===== config.mk =====
export PLATFORM = ihp-sg13g2
export DESIGN_NAME = dsmod_mc
export DESIGN_NICKNAME = d
export VERILOG_FILES = /design/src/rtl/dsmod_mc_pkg.sv /design/src/rtl/dsmod_mc_ch.sv /design/src/rtl/dsmod_mc.sv
export SDC_FILE = /design/constraint.sdc
export NUM_CORES = 2
export LEC_CHECK = 0
export BUFFER_PORTS_ARGS = -buffer_cell sg13g2_buf_1
export CORE_ASPECT_RATIO = 2
export CORE_UTILIZATION = 23
export CTS_CLUSTER_DIAMETER = 40
export DETAILED_ROUTE_END_ITERATION = 6
export GPL_TIMING_DRIVEN = 0
export PLACE_DENSITY_LB_ADDON = 0.12
export SLEW_MARGIN = 0
export SYNTH_ARGS = -nofsm -noshare
export SYNTH_HDL_FRONTEND = slang
export SYNTH_SLANG_ARGS = --single-unit

===== constraint.sdc =====
create_clock -name i_clk -period 11.6 [get_ports i_clk]
set_clock_uncertainty 0.05 [all_clocks]
set_input_delay 2.32 -clock i_clk [delete_from_list [all_inputs] [get_ports i_clk]]
set_output_delay 2.32 -clock i_clk [all_outputs]
set_load 0.005 [all_outputs]

===== src/rtl/dsmod_mc_pkg.sv =====
// Shared types and constants for the multi-channel delta-sigma modulator:
// FSM states, OSR and order codes, counter reloads and dither LFSR settings.
package dsmod_mc_pkg;

    typedef enum logic [1:0] {
        IDLE  = 2'd0,
        PRIME = 2'd1,
        RUN   = 2'd2
    } state_t;

    localparam logic [1:0] OSR_32  = 2'd0;
    localparam logic [1:0] OSR_64  = 2'd1;
    localparam logic [1:0] OSR_128 = 2'd2;
    localparam logic [1:0] OSR_256 = 2'd3;

    localparam int CNT_W = 8;

    localparam logic [CNT_W-1:0] RELOAD_32  = 8'd31;
    localparam logic [CNT_W-1:0] RELOAD_64  = 8'd63;
    localparam logic [CNT_W-1:0] RELOAD_128 = 8'd127;
    localparam logic [CNT_W-1:0] RELOAD_256 = 8'd255;

    localparam logic ORDER_1 = 1'b0;
    localparam logic ORDER_2 = 1'b1;

    // Right-shifting Galois form of x^16 + x^14 + x^13 + x^11 + 1.
    localparam logic [15:0] LFSR_SEED = 16'hACE1;
    localparam logic [15:0] LFSR_TAPS = 16'hB400;

    function automatic logic [CNT_W-1:0] osr_reload(input logic [1:0] osr);
        case (osr)
            OSR_32:  return RELOAD_32;
            OSR_64:  return RELOAD_64;
            OSR_128: return RELOAD_128;
            default: return RELOAD_256;
        endcase
    endfunction

    function automatic logic [3:0] osr_shift(input logic [1:0] osr);
        case (osr)
            OSR_32:  return 4'd5;
            OSR_64:  return 4'd6;
            OSR_128: return 4'd7;
            default: return 4'd8;
        endcase
    endfunction

    function automatic logic [15:0] rotr16(input logic [15:0] v, input int n);
        int k;
        k = n % 16;
        return (v >> k) | (v << (16 - k));
    endfunction

endpackage


===== src/rtl/dsmod_mc_ch.sv =====
// One modulator channel: linear interpolator between fetched samples feeding
// a 1st- or 2nd-order single-bit delta-sigma loop.
module dsmod_mc_ch
    import dsmod_mc_pkg::*;
#(
    parameter int NBIT = 24
) (
    input  logic            clk,
    input  logic            rst,
    input  logic            clear,
    input  logic            run,
    input  logic            load,
    input  logic            fetch,
    input  logic            miss,
    input  logic            idle,
    input  logic            mode,
    input  logic [3:0]      shift,
    input  logic [NBIT-1:0] sample,
    input  logic [7:0]      dither,
    output logic            raw
);

    localparam int IW  = NBIT + 8;
    localparam int A1W = NBIT + 10;
    localparam int A2W = NBIT + 12;

    // Feedback magnitude equals interpolator full scale, 2^(NBIT+7).
    localparam logic signed [A1W-1:0] FB1 = {2'b00, 1'b1, {(IW-1){1'b0}}};
    localparam logic signed [A2W-1:0] FB2 = {4'b0000, 1'b1, {(IW-1){1'b0}}};

    logic signed [IW-1:0]  interp;
    logic signed [IW-1:0]  target;
    logic signed [IW-1:0]  step;
    logic signed [IW-1:0]  sample_ext;
    logic signed [IW-1:0]  step_nx;
    logic signed [IW:0]    diff;
    logic signed [IW:0]    mod_in;
    logic signed [A1W-1:0] accu1;
    logic signed [A1W-1:0] accu1_nx;
    logic signed [A1W-1:0] in1;
    logic signed [A2W-1:0] accu2;
    logic signed [A2W-1:0] accu3;
    logic signed [A2W-1:0] accu2_nx;
    logic signed [A2W-1:0] accu3_nx;
    logic signed [A2W-1:0] in2;
    logic                  raw_int;

    assign sample_ext = {sample, 8'h00};
    assign diff       = {sample_ext[IW-1], sample_ext} - {target[IW-1], target};
    assign step_nx    = IW'(diff >>> shift);
    assign mod_in     = {interp[IW-1], interp} + {{(IW-7){dither[7]}}, dither};
    assign in1        = {{(A1W-IW-1){mod_in[IW]}}, mod_in};
    assign in2        = {{(A2W-IW-1){mod_in[IW]}}, mod_in};

    // NOTE: every always_comb output gets a value on every path so no latch is inferred.
    always_comb begin
        raw_int  = (mode == ORDER_2) ? ~accu3[A2W-1] : ~accu1[A1W-1];
        accu1_nx = raw_int ? (accu1 + in1 - FB1) : (accu1 + in1 + FB1);
        accu2_nx = raw_int ? (accu2 + in2 - FB2) : (accu2 + in2 + FB2);
        accu3_nx = raw_int ? (accu3 + accu2_nx - FB2) : (accu3 + accu2_nx + FB2);
    end

    assign raw = raw_int & ~idle;

    // NOTE: sequential state uses non-blocking assignments so all flops update together.
    always_ff @(posedge clk or posedge rst) begin
        if (rst) begin
            interp <= '0;
            target <= '0;
            step   <= '0;
            accu1  <= '0;
            accu2  <= '0;
            accu3  <= '0;
        end else if (clear) begin
            interp <= '0;
            target <= '0;
            step   <= '0;
            accu1  <= '0;
            accu2  <= '0;
            accu3  <= '0;
        end else begin
            if (load) begin
                target <= sample_ext;
                interp <= sample_ext;
                step   <= '0;
            end else if (fetch) begin
                target <= sample_ext;
                interp <= target;
                step   <= step_nx;
            end else if (miss) begin
                interp <= target;
                step   <= '0;
            end else if (run) begin
                interp <= interp + step;
            end

            if (run) begin
                if (mode == ORDER_2) begin
                    accu2 <= accu2_nx;
                    accu3 <= accu3_nx;
                end else begin
                    accu1 <= accu1_nx;
                end
            end
        end
    end

endmodule


===== src/rtl/dsmod_mc.sv =====
// Multi-channel delta-sigma DAC modulator: shared IDLE/PRIME/RUN sequencer and
// fetch counter driving NCH channels. Optional dither via DSMOD_MC_DITHER_EN.
module dsmod_mc
    import dsmod_mc_pkg::*;
#(
    parameter int NBIT = 24,
    parameter int NCH  = 2
) (
    input  logic                i_clk,
    input  logic                i_rst,
    input  logic                i_ena,
    input  logic                i_mode,
    input  logic [1:0]          i_osr,
    input  logic                i_out_invert,
    input  logic [NCH*NBIT-1:0] i_data,
    input  logic                i_valid,
    output logic                o_ready,
    output logic                o_underrun,
    input  logic                i_clr_underrun,
    output logic [NCH-1:0]      o_ds,
    output logic [NCH-1:0]      o_ds_n
);

    state_t           state;
    logic             mode_q;
    logic [1:0]       osr_q;
    logic [CNT_W-1:0] cnt;
    logic             underrun;
    logic             slot;
    logic             idle;
    logic             clear;
    logic             run;
    logic             load;
    logic             fetch;
    logic             miss;
    logic [3:0]       shift;
    logic [NCH*8-1:0] dither;
    logic [NCH-1:0]   raw;

    assign slot  = (state == RUN) && (cnt == '0);
    assign idle  = (state == IDLE);
    assign clear = idle || !i_ena;
    assign run   = i_ena && (state == RUN);
    assign load  = i_ena && (state == PRIME) && i_valid;
    assign fetch = i_ena && slot && i_valid;
    assign miss  = i_ena && slot && !i_valid;
    assign shift = osr_shift(osr_q);

    assign o_ready    = (state == PRIME) || slot;
    assign o_underrun = underrun;

    always_ff @(posedge i_clk or posedge i_rst) begin
        if (i_rst) begin
            state    <= IDLE;
            mode_q   <= ORDER_1;
            osr_q    <= OSR_32;
            cnt      <= '0;
            underrun <= 1'b0;
        end else begin
            // A clear request overrides a miss in the same cycle.
            if (i_clr_underrun) begin
                underrun <= 1'b0;
            end else if (miss) begin
                underrun <= 1'b1;
            end

            if (!i_ena) begin
                state <= IDLE;
                cnt   <= '0;
            end else begin
                case (state)
                    IDLE: begin
                        mode_q <= i_mode;
                        osr_q  <= i_osr;
                        state  <= PRIME;
                    end
                    PRIME: begin
                        if (i_valid) begin
                            cnt   <= osr_reload(osr_q);
                            state <= RUN;
                        end
                    end
                    RUN: begin
                        if (cnt == '0) begin
                            cnt <= osr_reload(osr_q);
                        end else begin
                            cnt <= cnt - 1'b1;
                        end
                    end
                    default: state <= IDLE;
                endcase
            end
        end
    end

`ifdef DSMOD_MC_DITHER_EN
    logic [15:0] lfsr;

    always_ff @(posedge i_clk or posedge i_rst) begin
        if (i_rst) begin
            lfsr <= LFSR_SEED;
        end else if (run) begin
            lfsr <= {1'b0, lfsr[15:1]} ^ (lfsr[0] ? LFSR_TAPS : 16'h0000);
        end
    end

    // Each channel sees a differently rotated view to decorrelate dither.
    for (genvar g = 0; g < NCH; g++) begin : g_dither
        assign dither[g*8 +: 8] = 8'(rotr16(lfsr, 3 * g));
    end
`else
    assign dither = '0;
`endif

    for (genvar g = 0; g < NCH; g++) begin : g_ch
        dsmod_mc_ch #(
            .NBIT (NBIT)
        ) u_ch (
            .clk    (i_clk),
            .rst    (i_rst),
            .clear  (clear),
            .run    (run),
            .load   (load),
            .fetch  (fetch),
            .miss   (miss),
            .idle   (idle),
            .mode   (mode_q),
            .shift  (shift),
            .sample (i_data[g*NBIT +: NBIT]),
            .dither (dither[g*8 +: 8]),
            .raw    (raw[g])
        );
    end

    assign o_ds   = raw ^ {NCH{i_out_invert}};
    assign o_ds_n = ~o_ds;

endmodule


==> out/metrics.csv <==
metric,value,unit
outcome,"complete, no violations",
postCtsSetupBuffers,0,
reg2regPathDepth,39,
power_density,68.3,nW/um2
wl_metal4,20800,um
avgSynthCellArea,12.5,um2
avgViaCountPerCell,6.53,
clock_sinks,394,
relSlewSlack,76.3,%
yosys_warnings,1,
drive_above_1_share,4.39,%
ys_types,38,
coreArea,270000,um2
final_core_util,26.3,%
drt_wl_total,214000,um
root_buffer,buf_16,
holdCritStartpoint,g_ch[0].u_ch.accu3[1],
synthFlopType,dfrbpq_1,
grt-ovfl-total,0,
clk_latency,0.38,ns
fin_hold_ws,0.231,ns
arrival,6.78,ns
timing.fmax,152,MHz
power.leakage,12700,nW
synth_area,62500,um2
cap_violations,0,
initial_core_util,23.2,%
power,4.84,mW
slowest_stage,a221oi_1,
fin_crit,6.60,ns
dpl-instance-area,64800,um2
grtUsageTotal,8.71,%
crit_type,input port to flip-flop,
rrSetupSlack,6.09,ns
cts_hold_buffers,0,
grt_pass1_wl,294000,um
tns,0,ns
syn_nets,5062,
cp-end-kind,flip-flop,
post_cts_resized,0,
port_buffers,23,
critical_path.max_fanout,7,
antenna_found_initial,4,
gp_congestion,0.575,
instances_no_fill,5489,
cts_buffers,109,
grt_start_max_net_pins,9,
irDropWorstVdd,0.00567,V
die-area,312000,um2
drt_iter0_markers,2762,
worst_slack,5.00,ns
drtPass1Iterations,7,
pin_count,63,
dp.cells,5314,
syn2layout_area_growth,13.4,%
maxSlewViolCount,0,
num-nets-final,5482,
hpwl,181000,um
pre_cts_ws,4.58,ns
drv_fanout,0,
taps,0,
die_h,772,um
num_antenna_cells,0,
worstHoldPathCells,2,
wl_per_cell,39.0,um
grt_pass1_vias,33500,
ys_ff_latch,394,
critPathMostFrequentCell,a21oi_1,
design_area,70900,um2
cts_tree,built,
metal3_wirelength,66400,um
cts.reportedPaths.clkPinSlew,0.02,ns
worstMarginPinSlew,0.595,ns
hold_viol,0,
fillers,19000,
num_vias,35900,
die_w,404,um
hp-class,flip-flop to flip-flop,
core.rowCount,194,
timing.rr.start,g_ch[0].u_ch.interp[4],
cp-start-kind,input port,
finalCritPeriodShare,56.9,%
yosysSeqAreaShare,30.9,%
r2r_end,g_ch[0].u_ch.accu3[35],
setup_viol,0,
metal2Wirelength,127000,um
clockBufferDepth,4,
h-tree-depth,4,
worstPathRequired,11.78,ns
ant_nets,0,
min_to,g_ch[0].u_ch.accu3[1],
drcViolationCount,0,
rsz0062_at_grt,no,
syn_inst,5005,
max_stage_delay,0.28,ns
==> cells in the final DEF, fill, tap and decap left out, types with 2 or more instances in the layout <==
cell type,count
nand4_1,63
buf_8,16
o21ai_1,580
nand3_1,133
dfrbpq_1,394
or4_1,10
or3_1,40
a221oi_1,89
and3_1,43
buf_2,43
a22oi_1,139
inv_4,14
nand2b_1,71
or2_1,91
and3_2,2
a21o_1,87
nand2_1,524
nor2b_1,59
nor3_2,4
mux2_1,47
nand3b_1,23
nor3_1,130
xor2_1,134
buf_16,123
xnor2_1,379
nand2_2,2
nor4_2,7
and2_1,120
and4_1,7
a21oi_1,323
inv_2,12
nor2_1,493
buf_4,15
nor4_1,50
inv_1,255
buf_1,963
==> Yosys cell counts (40+ instances only) <==
master	instances	area, um2
buf_1	654	4750
o21ai_1	580	5260
nand2_1	524	3800
nor2_1	493	3580
dfrbpq_1	394	19300
xnor2_1	379	5500
a21oi_1	323	2930
inv_1	242	1320
a22oi_1	139	1510
xor2_1	134	1950
nand3_1	133	1210
nor3_1	130	1180
and2_1	120	1090
or2_1	91	826
a221oi_1	89	1290
a21o_1	87	1100
nand2b_1	71	644
nand4_1	63	686
nor2b_1	59	535
nor4_1	50	544
mux2_1	47	853
and3_1	43	546
buf_2	43	390
or3_1	40	508
==> power breakdown <==
| group | switching (mW) | total [mW] | internal (mW) |
|---|---|---|---|
| Combinational | 0.454 | 0.643 | 0.188 |
| Sequential | 0.00597 | 1.89 | 1.88 |
| Clock | 0.674 | 2.31 | 1.63 |
| Total | 1.13 | 4.84 | 3.70 |
==> registers in the layout (all words and copies together), names as in the netlist <==
name,cells
cnt,8
g_ch.u_ch.accu1,68
g_ch.u_ch.accu2,72
g_ch.u_ch.accu3,72
g_ch.u_ch.interp,64
g_ch.u_ch.step,56
g_ch.u_ch.target,48
mode_q,1
o_underrun,1
osr_q,2
state,2
==> kinds of logic after synthesis <==
group	count (synthesis)	share of synthesized area, %
AO/OA/AOI/OAI	1219	19.4
XOR/XNOR	513	11.9
buffers and inverters	957	10.9
flip-flops	394	30.9
multiplexers	48	1.43
AND/OR/NAND/NOR	1874	25.6
==> critical path: cells and delay by family <==
family | cells | cell delay (ns)
AO/OA/AOI/OAI | 18 | 2.73
AND/OR/NAND/NOR | 7 | 0.91
buffers and inverters | 5 | 0.70
XOR/XNOR | 1 | 0.14
==> area by class of cell <==
class                           instances  area, um2  area share, %
Clock inverter                         39        310          0.438
Clock buffer                          136       5840           8.24
Inverter                              242       1320           1.86
Buffer                                715       5470           7.71
Timing Repair Buffer                  309       2240           3.16
Sequential cell                       394      19300           27.2
Multi-Input combinational cell       3654      36400           51.4
==> routing by layer <==
metal   vias up  track usage, %  share of wire (%)
Metal3     1221            9.59                 31
Metal1    17800               -                  -
Metal4       28            2.22                9.7
Metal5        -               0              0.023
Metal2    16800            24.8                 59
==> worst max-delay path by stage <==
stage / start / cells after the start / slack [ns] / endpoint
floorplan: i_rst / 1 / 2.39 / cnt[0]
global placement: i_rst / 2 / -2.74 / g_ch[0].u_ch.accu2[9]
detailed placement: i_data[24] / 31 / 4.58 / g_ch[1].u_ch.step[22]
CTS: i_data[24] / 31 / 5.07 / g_ch[1].u_ch.step[22]
global route: i_data[24] / 31 / 4.58 / g_ch[1].u_ch.step[22]
finish: i_data[24] / 31 / 5.00 / g_ch[1].u_ch.step[22]
No activity file was read; power rests on OpenSTA's default activity.
